## config.mk

```make
export PLATFORM = asap7
export DESIGN_NAME = piso_serializer_flat
export DESIGN_NICKNAME = d
export VERILOG_FILES = /design/src/rtl/piso_pkg.sv /design/src/rtl/piso_serializer_if.sv /design/src/rtl/piso_hold_buf.sv /design/src/rtl/piso_serializer.sv /design/src/flat_wrapper.sv
export SDC_FILE = /design/constraint.sdc
export NUM_CORES = 1
export LEC_CHECK = 0
export ABC_AREA = 1
export BUFFER_PORTS_ARGS = -buffer_cell BUFx4_ASAP7_75t_R
export CORE_AREA = 1 1 5.1 5.3
export CORNER = TC
export CTS_CLUSTER_DIAMETER = 30
export DETAILED_ROUTE_END_ITERATION = 10
export DIE_AREA = 0 0 6.1 6.3
export GPL_TIMING_DRIVEN = 0
export PLACE_DENSITY = 0.75
export SYNTH_ARGS = -nofsm -noshare
export SYNTH_HDL_FRONTEND = slang
export SYNTH_SLANG_ARGS = --single-unit
```

## constraint.sdc

```tcl
# times in ps, capacitances in fF
create_clock -name clk -period 290 [get_ports clk]
set_clock_uncertainty 10 [all_clocks]
set_input_delay 43.5 -clock clk [delete_from_list [all_inputs] [get_ports clk]]
set_output_delay 43.5 -clock clk [all_outputs]
set_load 3 [all_outputs]
```

## src/rtl/piso_pkg.sv

```systemverilog
// ============================================================================
//  piso_pkg : shared types and helpers for the PISO serializer
//  Rev 1.0  : initial release
// ============================================================================
`default_nettype none

package piso_pkg;

  typedef enum logic [0:0] {
    IDLE  = 1'b0,
    SHIFT = 1'b1
  } state_e;

  function automatic int cnt_width(input int width);
    return $clog2(width);
  endfunction

endpackage

`default_nettype wire

```

## src/rtl/piso_serializer_if.sv

```systemverilog
// ============================================================================
//  piso_serializer_if : parallel-word handshake plus framed serial output
//  Rev 1.0  : initial release
// ============================================================================
`default_nettype none

interface piso_serializer_if #(
  parameter int WIDTH = 4
);

  logic [WIDTH-1:0] in_data;
  logic             in_valid;
  logic             in_ready;
  logic             ser_out;
  logic             ser_valid;
  logic             ser_first;
  logic             ser_last;
  logic             busy;

  modport master (
    output in_data, in_valid,
    input  in_ready, ser_out, ser_valid, ser_first, ser_last, busy
  );

  modport slave (
    input  in_data, in_valid,
    output in_ready, ser_out, ser_valid, ser_first, ser_last, busy
  );

endinterface

`default_nettype wire

```

## src/rtl/piso_hold_buf.sv

```systemverilog
// ============================================================================
//  piso_hold_buf : one-entry word buffer with full flag, load and take controls
//  Rev 1.0  : initial release
// ============================================================================
`default_nettype none

module piso_hold_buf #(
  parameter int WIDTH = 4
) (
  input  wire logic             clk,
  input  wire logic             rst,
  input  wire logic             load,
  input  wire logic             take,
  input  wire logic [WIDTH-1:0] din,
  output logic      [WIDTH-1:0] dout,
  output logic                  full
);

  logic [WIDTH-1:0] r_data;
  logic             r_full;

  // load only happens while empty and take only while full, so they never collide
  always_ff @(posedge clk) begin
    if (rst) begin
      r_data <= '0;
      r_full <= 1'b0;
    end else if (load) begin
      r_data <= din;
      r_full <= 1'b1;
    end else if (take) begin
      r_full <= 1'b0;
    end
  end

  assign dout = r_data;
  assign full = r_full;

endmodule

`default_nettype wire

```

## src/rtl/piso_serializer.sv

```systemverilog
// ============================================================================
//  piso_serializer : valid/ready word in, framed bit-serial stream out
//  Rev 1.0  : initial release
// ============================================================================
`default_nettype none

module piso_serializer
  import piso_pkg::*;
#(
  parameter int WIDTH     = 4,
  parameter bit MSB_FIRST = 1'b1
) (
  input wire logic          clk,
  input wire logic          rst,
  piso_serializer_if.slave  bus
);

  localparam int              CW         = cnt_width(WIDTH);
  localparam logic [0:0]      S_IDLE     = IDLE;
  localparam logic [0:0]      S_SHIFT    = SHIFT;
  localparam logic [CW-1:0]   C_LAST_CNT = CW'(WIDTH - 1);

  logic [0:0]       r_state;
  logic [WIDTH-1:0] r_shift;
  logic [CW-1:0]    r_cnt;

  logic             w_hold_full;
  logic [WIDTH-1:0] w_hold_data;
  logic             w_in_ready;
  logic             w_accept;
  logic             w_free;
  logic             w_take;
  logic             w_load_hold;
  logic             w_ser_valid;
  logic             w_bit;

  assign w_in_ready  = !w_hold_full && !rst;
  assign w_accept    = bus.in_valid && w_in_ready;
  assign w_free      = (r_state == S_IDLE) || (r_cnt == C_LAST_CNT);
  assign w_take      = w_free && w_hold_full;
  // a word arriving while the shifter frees with an empty hold bypasses the buffer
  assign w_load_hold = w_accept && !w_free;

  piso_hold_buf #(
    .WIDTH (WIDTH)
  ) u_hold (
    .clk  (clk),
    .rst  (rst),
    .load (w_load_hold),
    .take (w_take),
    .din  (bus.in_data),
    .dout (w_hold_data),
    .full (w_hold_full)
  );

  always_ff @(posedge clk) begin
    if (rst) begin
      r_state <= S_IDLE;
      r_shift <= '0;
      r_cnt   <= '0;
    end else if (w_free) begin
      r_cnt <= '0;
      if (w_hold_full) begin
        r_shift <= w_hold_data;
        r_state <= S_SHIFT;
      end else if (w_accept) begin
        r_shift <= bus.in_data;
        r_state <= S_SHIFT;
      end else begin
        r_shift <= '0;
        r_state <= S_IDLE;
      end
    end else begin
      r_cnt   <= r_cnt + 1'b1;
      r_shift <= MSB_FIRST ? {r_shift[WIDTH-2:0], 1'b0} : {1'b0, r_shift[WIDTH-1:1]};
    end
  end

  assign w_ser_valid   = (r_state == S_SHIFT);
  assign w_bit         = MSB_FIRST ? r_shift[WIDTH-1] : r_shift[0];

  assign bus.in_ready  = w_in_ready;
  assign bus.ser_valid = w_ser_valid;
  assign bus.ser_out   = w_ser_valid && w_bit;
  assign bus.ser_first = w_ser_valid && (r_cnt == '0);
  assign bus.ser_last  = w_ser_valid && (r_cnt == C_LAST_CNT);
  assign bus.busy      = w_ser_valid || w_hold_full;

endmodule

`default_nettype wire

```

## src/flat_wrapper.sv

```systemverilog
// flat-port wrapper written by rule: the top's interface ports become plain ports
module piso_serializer_flat import piso_pkg::*;
#(
  parameter int WIDTH     = 4,
  parameter bit MSB_FIRST = 1'b1
)
  (clk, rst, bus_in_data, bus_in_valid, bus_in_ready, bus_ser_out, bus_ser_valid, bus_ser_first, bus_ser_last, bus_busy);
  piso_serializer_if #(.WIDTH(WIDTH)) bus_i ();
  input wire logic clk;
  input wire logic rst;
  input wire logic [$bits(bus_i.in_data)-1:0] bus_in_data;
  input wire logic [$bits(bus_i.in_valid)-1:0] bus_in_valid;
  output wire logic [$bits(bus_i.in_ready)-1:0] bus_in_ready;
  output wire logic [$bits(bus_i.ser_out)-1:0] bus_ser_out;
  output wire logic [$bits(bus_i.ser_valid)-1:0] bus_ser_valid;
  output wire logic [$bits(bus_i.ser_first)-1:0] bus_ser_first;
  output wire logic [$bits(bus_i.ser_last)-1:0] bus_ser_last;
  output wire logic [$bits(bus_i.busy)-1:0] bus_busy;
  assign bus_i.in_data = bus_in_data;
  assign bus_i.in_valid = bus_in_valid;
  assign bus_in_ready = bus_i.in_ready;
  assign bus_ser_out = bus_i.ser_out;
  assign bus_ser_valid = bus_i.ser_valid;
  assign bus_ser_first = bus_i.ser_first;
  assign bus_ser_last = bus_i.ser_last;
  assign bus_busy = bus_i.busy;
  piso_serializer #(.WIDTH(WIDTH), .MSB_FIRST(MSB_FIRST)) u_core (.clk(clk), .rst(rst), .bus(bus_i));
endmodule
```

---- Word level (Yosys, flattened, before mapping) ----
Cells that the tools add are included.
cells by class
  add/subtract/negate cells ............... 1
  $mul .................................... 0
  divide/modulo/power cells ............... 0
  $lt $le $gt $ge ......................... 0
  equality and inequality tests ........... 1
  shifts and indexed selects .............. 0
  muxes and demuxes ....................... 7
  bitwise logic cells ..................... 2
  reductions and logical operators ........ 16
operator list
  cell                   count
  $mux W4                3
  $logic_and A1 B1 Y1    7
  $mux W1                4
  $reduce_or A2 Y1       2
  $logic_not A1 Y1       3
  $add A2 B1 Y2 const B  1
  $eq A2 B2 Y1 const B   1
  $logic_not A2 Y1       1
  $logic_or A1 B1 Y1     2
  $not A1 Y1             2
  $reduce_bool A2 Y1     1
storage, ports and cells
  register bits after elaboration ......... 12
  bits in latches ......................... 0
  bits in writable memories ............... 0
  memory bits (read-only) ................. 0
  output and inout bits ................... 6
  logic and storage cells ................. 33
  memories kept ........................... 0

---- Depth between registers and ports, before layout ----
Gate-level depths: netlist of the first run.
  word-level depth ........................ 6
  mapped depth ............................ 5
  mapped depth without buffers ............ 5

---- Hierarchy ----
A second synthesis of the first run with hierarchy kept.
second synthesis, totals
  cell total of the unflattened synthesis .. 72
  area total of the unflattened synthesis .. 9.798 µm²
by module, submodules not included
  module           instances  cells each  area an instance (µm²)  seq. area each (µm²)
  piso_serializer  1          44          5.657                   2.041
  piso_hold_buf    1          28          4.141                   1.458

---- Worst setup path before layout of the first run ----
No wires, ideal clock.
  path type ............................... reg-to-reg
  from .................................... register u_core.r_state, in the netlist u_core.bus.ser_valid
  to ...................................... register u_core.u_hold.r_data[0], in the netlist u_core.u_hold.dout[0]
  library setup time ...................... 20.9 ps
  arrival ................................. 182.7 ps
  required time ........................... 259.1 ps
  setup slack ............................. 76.4 ps
  cell stages (with the launch flop) ...... 6
  cell sequence ........................... DFFHQNx1 INVx5 OAI21x1 INVx2 NAND3x1 AOI21x1
on the way
  word-level cells in the longest chain between the ends .. 4
RTL lines
  what                      RTL line               text
  start: declaration        piso_serializer.sv:23  logic [0:0] r_state;
  start signal: assignment  piso_serializer.sv:58  r_state <= S_IDLE;
  start signal: assignment  piso_serializer.sv:65  r_state <= S_SHIFT;
  start signal: assignment  piso_serializer.sv:68  r_state <= S_SHIFT;
  $not A1 Y1                piso_serializer.sv:39  assign w_free = (r_state == S_IDLE) || (r_cnt == C_LAST_CNT);
  $logic_or A1 B1 Y1        piso_serializer.sv:39
  $logic_not A1 Y1          piso_serializer.sv:42  assign w_load_hold = w_accept && !w_free;
  $logic_and A1 B1 Y1       piso_serializer.sv:42
  end signal: assignment    piso_hold_buf.sv:28    r_data <= din;
  end: declaration          piso_hold_buf.sv:19    logic [WIDTH-1:0] r_data;
No other way between the ends.
A chain may end at the register's enable or synchronous reset.

---- Worst setup path after layout of the first run ----
  from .................................... register u_core.u_hold.r_full, in the netlist u_core.u_hold.full
  to ...................................... output bus_in_ready
on the way
  word-level cells in the longest chain between the ends .. 2
RTL lines
  what                      RTL line               text
  start: declaration        piso_hold_buf.sv:20    logic r_full;
  start signal: assignment  piso_hold_buf.sv:26    r_full <= 1'b0;
  start signal: assignment  piso_hold_buf.sv:29    r_full <= 1'b1;
  start signal: assignment  piso_hold_buf.sv:31    r_full <= 1'b0;
  $logic_not A1 Y1          piso_serializer.sv:37  assign w_in_ready = !w_hold_full && !rst;
  $logic_and A1 B1 Y1       piso_serializer.sv:37
  end: declaration          flat_wrapper.sv:13     output wire logic [$bits(bus_i.in_ready)-1:0] bus_in_ready;
No other way between the ends.

==> reports/metrics.cfg, run 1 <==
[routing]
m4_length_um=10
top_layer=M5
wl_m2_um=51
via_count=569
wl_per_cell_um=1.15
wl_m3_um=60
via_per_inst=5.13
finalWirelength_um=128
ant_nets=0
drtPass1Iterations=2
drt_iter0_drc=10
drc=0

[grt]
grt_pass1_wl_um=229
grt_remaining_overflow=0
grt_usage=0.0478
grt_pass1_vias=582
grt_start_max_net_pins=11

[layout]
drive_above_1_share=0.296
fillerInstances=110
area.growth.synth_to_final_pct=28.0
diodes=0
final_cells=111
fin_area_um2=11.1
postLayoutCoreUtil=0.679
nets=89

[clock_tree]
ctsLongestPathBuffers=2
cts_hold_buf=0
ctsResizeCount=0
root_buffer=BUFx2
cts_made_buffers=3
htreeDepth=1
postCtsSetupBuffers=0
insertion_delay_ps=41
clock-sinks=12
tritoncts=built
clk_pin_slew_ps=24

[place]
placed_cells=107
gp_congestion=0.480
post-place-ws_ps=66.5
place_area_um2=10.8
post-dp-hpwl_um=107
portBuffers=12

[worst_hold_path]
holdCritPathClass=input port to flip-flop
worstHoldEndpoint=u_core.r_shift[0]
hp-start=bus_in_data[0]
hold_depth=3

[critical_path]
reg2reg_from=u_core.u_hold.full
rr_endpoint=u_core.r_shift[0]
crit_path_start_kind=flip-flop
crit_arrival_ps=199
path_max_fanout=5
critPathLaunch=u_core.u_hold.full
reg2regPathDepth=4
criticalPathCategory=flip-flop to output pin
reg2reg_setup_slack_ps=66
worstPathRequired_ps=237
crit_path_end_kind=output pin

[timing]
max-slew-margin-rel=0.685
worstMarginPinSlew_ps=101
min_period_ps=252
whs_ps=20.1
fmaxAchievable_mhz=3960
post-route-period-util=0.870
setup_viol=0
setup_slack_ps=37.6
finalHoldViolations=0
rsz0062_at_grt=no
slew_violations=0
tns_ps=0

[synth]
synth-simple-area-share=0.270
ys_seq_elements=12
synth_cell_type_count=18
synthesis.area_um2=8.70
syn_nets=72
yosysWarningCount=1
synth_top_area_cell=DFFHQNx1
synthXorXnorAreaFrac=0
syn_avg_cell_area_um2=0.134
synth_seq_area_share=0.402
synth_top_area_frac=0.402
synth_comb_area_leader=simple AND/OR/NAND/NOR gates
synthTopCellsByArea=DFFHQNx1, OAI21x1, AOI21x1
netlist_instances=65
synth-compound-area-share=0.250
synth_fa_ha_area_frac=0

[floorplan]
rows=15
io_pins=13
die_h_um=6.30
coreArea_um2=16.4
die_w_um=6.10
initial_core_util=0.531
dieArea_um2=38.4

[pwr]
p_leak_nw=9.23
peakVddDrop_mv=2.65
finalPower_mw=0.108
p_per_area_mw_per_mm2=9660

[run_status]
status=finished clean

[job]
max-cap-violations=0

==> flip-flops by register name, indices dropped and copies added (netlist names) <==
signal,flops
u_core.r_shift,4
u_core.u_hold.dout,4
u_core.r_cnt,2
u_core.bus.ser_valid,1
u_core.u_hold.full,1
==> final cells by class <==
type	instances	area [µm²]	share of cell area
Timing Repair Buffer	12	1.22	0.110
Tap cell	30	0.875	0.0785
Sequential cell	12	3.50	0.314
Inverter	11	0.569	0.0510
Multi-Input combinational cell	41	4.52	0.406
Clock buffer	4	0.335	0.0301
Buffer	1	0.117	0.0105
==> cells in the final DEF, fill, tap and decap left out <==
cell type and count:
BUFx4f 2, NAND2x1 3, DFFHQNx1 12, INVx2 2
BUFx2 3, NAND3x1 4, NOR3x1 1, AOI22x1 1
NOR2x1 6, BUFx4 12, OA21x2 1, OAI21x1 8
AND2x2 2, AOI21x1 7, NOR2x2 1, AND3x1 2
INVx5 1, AO21x1 2, INVx1 8, OR3x1 3
==> cell usage after synthesis <==
cell / instances
AOI21x1: 7
INVx2: 2
NOR2x1: 6
NOR3x1: 1
AO21x1: 2
OR3x1: 3
INVx1: 8
NAND3x1: 4
OA21x2: 1
AND2x2: 2
OAI21x1: 8
BUFx4f: 1
DFFHQNx1: 12
NAND2x1: 3
AOI22x1: 1
AND3x1: 2
INVx5: 1
NOR2x2: 1
==> worst max-delay path: stages, from the launching register on <==
cell      delay [ps]
DFFHQNx1          79
INVx2             27
NOR2x1            19
BUFx4             32
==> layer usage <==
layer	global-route usage	vias to the layer above
M2	0.102	293
M5	0.0239	0
M1	-	244
M4	0.0264	12
M7	0	-
M6	0	0
M3	0.0846	20
==> cell families after synthesis <==
family                 after synthesis
flip-flops                          12
AO/OA/AOI/OAI                       19
AND/OR/NAND/NOR                     22
buffers and inverters               12
==> power breakdown <==
| group | leakage, nW | switching (mW) | internal [mW] |
|---|---|---|---|
| registers | 2.65 | 0.00185 | 0.0513 |
| clock network | 0.341 | 0.0169 | 0.0169 |
| logic | 6.23 | 0.0123 | 0.00825 |
| total | 9.23 | 0.0311 | 0.0764 |
==> how the worst max path moves through the flow <==
stage,depth (start not counted),end
floorplan,5,u_core.u_hold.dout[0]
global placement,4,u_core.r_shift[2]
detailed placement,4,u_core.r_shift[2]
CTS,3,bus_in_ready
global route,3,bus_in_ready
finish,3,bus_in_ready
Note: power is estimated with default switching activity, not from simulation.
==> run 2: changes to the inputs <==
- CTS_BUF_LIST: unset -> BUFx8_ASAP7_75t_R
==> run 2 against run 1 <==
Against the previous run:
- final area is 3.3% higher
- combinational power hardly changed
- die area stayed put
- sequential power increased by 1%
- critical endpoint unchanged
==> reports/metrics.cfg, run 2 (synthesis results as in run 1) <==
[critical_path]
crit_path_end_kind=output pin
crit_arrival_ps=198  ; about the same
worstPathRequired_ps=237  ; about the same
cpPeakStageDelay_ps=75  ; -3 ps
path_max_fanout=5  ; unchanged
criticalPathCategory=flip-flop to output pin
crit_path_start_kind=flip-flop
path_delay_family=flip-flops
path_buf_inv=2  ; unchanged
worstPathCellList=INVx2 > NOR2x1 > BUFx4
critical-path-slowest-cell=DFFHQNx1

[clock_tree]
htreeDepth=1  ; unchanged
ctsResizeCount=0  ; unchanged
ctsLongestPathBuffers=2  ; unchanged
tritoncts=built
postCtsSetupBuffers=0  ; unchanged
cts_made_buffers=3  ; unchanged
root_buffer=BUFx8
insertion_delay_ps=43  ; +2 ps
clk_pin_slew_ps=13  ; -12 ps
clock-sinks=12  ; unchanged
cts_hold_buf=0  ; unchanged

[floorplan]
initial_core_util=0.531  ; unchanged
io_pins=13  ; unchanged
coreArea_um2=16.4  ; unchanged
die_w_um=6.10  ; unchanged
rows=15  ; unchanged
die_h_um=6.30  ; unchanged
dieArea_um2=38.4  ; unchanged

[layout]
drive_above_1_share=0.296  ; unchanged
area.growth.synth_to_final_pct=32.2
multi_input_area_um2=4.52  ; unchanged
fillerInstances=102  ; -7.3%
final-seq-area_um2=3.50  ; unchanged
nets=89  ; unchanged
postLayoutCoreUtil=0.701  ; +0.0222
diodes=0  ; unchanged
final_cell_mix=BUFx4, DFFHQNx1, INVx1, OAI21x1, AOI21x1

[grt]
grt_usage=0.0486  ; +0.000771
grt_start_max_net_pins=11  ; unchanged
grt_pass1_vias=583  ; +0.17%
grt_remaining_overflow=0  ; unchanged
grt_pass1_wl_um=231  ; +0.87%

[routing]
via_count=571  ; +0.35%
finalWirelength_um=130  ; +1.6%
drtPass1Iterations=2  ; unchanged
via_per_inst=5.14  ; +0.35%
drt_iter0_drc=10  ; unchanged
ant_nets=0  ; unchanged
wl_m2_um=52  ; +2.0%
m4_length_um=10  ; unchanged
wl_m3_um=61  ; +1.7%
wl_per_cell_um=1.17  ; +1.6%
drc=0  ; unchanged

[timing]
finalHoldViolations=0  ; unchanged
whs_ps=22.0  ; +1.91 ps
rsz0062_at_grt=no
slew_violations=0  ; unchanged
setup_viol=0  ; unchanged
max-slew-margin-rel=0.685  ; about the same
fmaxAchievable_mhz=3980  ; +0.38%
min_period_ps=251  ; -0.966 ps
post-route-period-util=0.867  ; -0.00333
tns_ps=0  ; unchanged
worstMarginPinSlew_ps=101  ; +0.0980 ps

[place]
portBuffers=12  ; unchanged
post-dp-hpwl_um=107  ; unchanged
gp_congestion=0.480  ; unchanged

[pwr]
peakVddDrop_mv=3.85  ; +45%
p_leak_nw=9.84  ; +6.7%
p_per_area_mw_per_mm2=12100  ; +25%

[run_status]
status=finished clean

[worst_hold_path]
holdCritPathClass=input port to flip-flop

[job]
max-cap-violations=0  ; unchanged

[run 2: metrics by stage]
stage / cells / power [mW] / setup WS, ps / cell area [µm²]
CTS: 111 / 0.139 / 37.9 / 11.5
floorplan: 65 / 0.0688 / 76.4 / 8.70
finish: 111 / 0.139 / 38.6 / 11.5
detailed placement: 107 / 0.0761 / 66.5 / 10.8
global placement: 107 / 0.0760 / 66.3 / 10.8
global route: 111 / 0.142 / 33.5 / 11.5
[run 2: report_power, final]
| part | switching [mW] | total (mW) | internal [mW] |
|---|---|---|---|
| registers | 0.00187 | 0.0539 | 0.0521 |
| logic | 0.0124 | 0.0206 | 0.00825 |
| clock network | 0.0179 | 0.0644 | 0.0465 |
| total | 0.0322 | 0.139 | 0.107 |
[run 2: per-layer routing]
layer  track usage  part of all wire
M2           0.103              0.40
M3          0.0846              0.47
M4          0.0298             0.077
M5          0.0239             0.038
M6               0                 0
M7               0                 0
[run 2: worst paths after layout]
check / from / to / slack (ps) / depth (start not counted)
worst max register to register: u_core.u_hold.full / u_core.r_shift[0] / 68 / 4
worst max-delay path: u_core.u_hold.full / bus_in_ready / 39 / 3
worst min register to register: u_core.r_shift[0] / u_core.r_shift[1] / 48 / 2
worst min-delay path: bus_in_data[0] / u_core.r_shift[0] / 22 / 3
[run 2: cell type report]
type / instances / share of cell area
Tap cell: 30 / 0.0760
Buffer: 1 / 0.0101
Timing Repair Buffer: 12 / 0.106
Sequential cell: 12 / 0.304
Multi-Input combinational cell: 41 / 0.393
Clock buffer: 4 / 0.0608
Inverter: 11 / 0.0494
[run 2: tightest hold or removal path, cell delays in order]
cell,delay (ps)
BUFx4,23
AOI22x1,12
NOR2x2,8
==> run 3: changes to the inputs <==
- BUFFER_PORTS_ARGS: -buffer_cell BUFx4_ASAP7_75t_R -> -buffer_cell BUFx2_ASAP7_75t_R
==> run 3 against run 2 <==
Against the previous run:
- via count up 3.0%
- register-to-register slack about the same
- largest power group unchanged
- largest cell class unchanged
- highest routed layer unchanged
- clock power about the same
- maximum frequency up 2.5%
- global-route usage up 0.15 points
- non-clock buffer count unchanged
- die area unchanged
- sequential share of layout area up 0.95 points
- hold slack worse by 6.0 ps
- combinational power down 8%
- critical path depth unchanged
- critical endpoint unchanged
- sequential cell count unchanged
==> reports/metrics.cfg, run 3 (synthesis results as in run 1) <==
[run_status]
status=finished clean

[routing]
wl_per_cell_um=1.22  ; +3.8%
drt_iter0_drc=4  ; -6
drc=0  ; unchanged
m4_length_um=13  ; +30%
wl_m2_um=47  ; -9.6%
finalWirelength_um=135  ; +3.8%
ant_nets=0  ; unchanged
drtPass1Iterations=2  ; unchanged
via_per_inst=5.30  ; +3.0%
wl_m3_um=67  ; +9.8%
via_count=588  ; +3.0%

[critical_path]
criticalPathCategory=flip-flop to output pin
crit_path_start_kind=flip-flop
reg2regPathDepth=5  ; +1
critPathLaunch=u_core.u_hold.full
worstPathRequired_ps=237  ; about the same
path_max_fanout=5  ; unchanged
reg2reg_from=u_core.bus.ser_valid
crit_arrival_ps=192  ; -6 ps
crit_path_end_kind=output pin

[grt]
grt_usage=0.0501  ; +0.00149
grt_pass1_vias=600  ; +2.9%
grt_pass1_wl_um=231  ; unchanged
grt_remaining_overflow=0  ; unchanged
grt_start_max_net_pins=11  ; unchanged

[clock_tree]
root_buffer=BUFx8
insertion_delay_ps=43  ; about the same
clock-sinks=12  ; unchanged
cts_hold_buf=0  ; unchanged
postCtsSetupBuffers=0  ; unchanged
clk_pin_slew_ps=12  ; about the same
htreeDepth=1  ; unchanged
cts_made_buffers=3  ; unchanged
ctsResizeCount=0  ; unchanged
tritoncts=built
ctsLongestPathBuffers=2  ; unchanged

[layout]
fin_area_um2=11.2  ; -3.0%
area.growth.synth_to_final_pct=28.1
drive_above_1_share=0.296  ; unchanged
diodes=0  ; unchanged
nets=89  ; unchanged
final_cell_mix=BUFx2, DFFHQNx1, INVx1, OAI21x1, AOI21x1
final_cells=111  ; unchanged

[worst_hold_path]
hold_depth=3  ; unchanged
holdCritPathClass=input port to flip-flop
hp-start=bus_in_data[0]

[timing]
setup_viol=0  ; unchanged
tns_ps=0  ; unchanged
finalHoldViolations=0  ; unchanged
slew_violations=0  ; unchanged
post-route-period-util=0.846  ; -0.0212
whs_ps=16.0  ; -6.03 ps
min_period_ps=245  ; -6.14 ps
worstMarginPinSlew_ps=106  ; +4.80 ps
rsz0062_at_grt=no
max-slew-margin-rel=0.670  ; -0.0150
setup_slack_ps=44.7  ; +6.14 ps
fmaxAchievable_mhz=4080  ; +2.5%

[place]
post-place-ws_ps=66.0  ; -0.498 ps
placed_cells=107  ; unchanged
portBuffers=12  ; unchanged
gp_congestion=0.480  ; about the same
post-dp-hpwl_um=106  ; -1.5%
place_area_um2=10.5  ; -3.2%

[floorplan]
initial_core_util=0.531  ; unchanged
io_pins=13  ; unchanged
die_h_um=6.30  ; unchanged
coreArea_um2=16.4  ; unchanged
rows=15  ; unchanged
die_w_um=6.10  ; unchanged
dieArea_um2=38.4  ; unchanged

[pwr]
p_leak_nw=9.10  ; -7.5%
peakVddDrop_mv=3.02  ; -21%
p_per_area_mw_per_mm2=12300  ; +2.1%

[job]
max-cap-violations=0  ; unchanged

run 3: cell types whose count changed in the layout (fill, tap and decap cells not counted):
cell / previous run / this run
BUFx2: 0 / 12
BUFx4: 12 / 0
run 3: critical path, stage by stage (launching register included):
cell,delay [ps]
DFFHQNx1,74
INVx2,27
NOR2x1,19
BUFx2,27
run 3: routing by layer:
layer  track usage  up-vias  part of all wire
M1               -      244                 -
M2          0.0936      306              0.35
M3          0.0871       26              0.50
M4          0.0390       12             0.096
M5          0.0305        0             0.044
M6               0        0                 0
M7               0        -                 0
run 3: power breakdown:
group	switching [mW]	total, mW	internal (mW)
Clock	0.0182	0.0647	0.0465
Combinational	0.0125	0.0189	0.00646
Sequential	0.00191	0.0540	0.0521
Total	0.0326	0.138	0.105
run 3: final cells by class:
cell class	count	area [µm²]
buffer	1	0.117
clock buffer	4	0.700
fill	91	5.25
inverter	11	0.569
multi-input combinational	41	4.52
sequential	12	3.50
tap	30	0.875
timing repair buffer	12	0.875
run 3: path summary, 6_finish.rpt:
check	to	slack (ps)
worst max-delay path	bus_in_ready	45
worst max register to register	u_core.u_hold.dout[1]	70
worst min register to register	u_core.r_shift[2]	49
worst min-delay path	u_core.r_shift[0]	16
run 3: per-stage QoR:
step / total power, mW / utilization
after floorplan: 0.0688 / -
after global placement: 0.0741 / 0.637
after detailed placement: 0.0743 / 0.637
after CTS: 0.138 / 0.680
after global routing: 0.141 / 0.680
final: 0.138 / 0.680
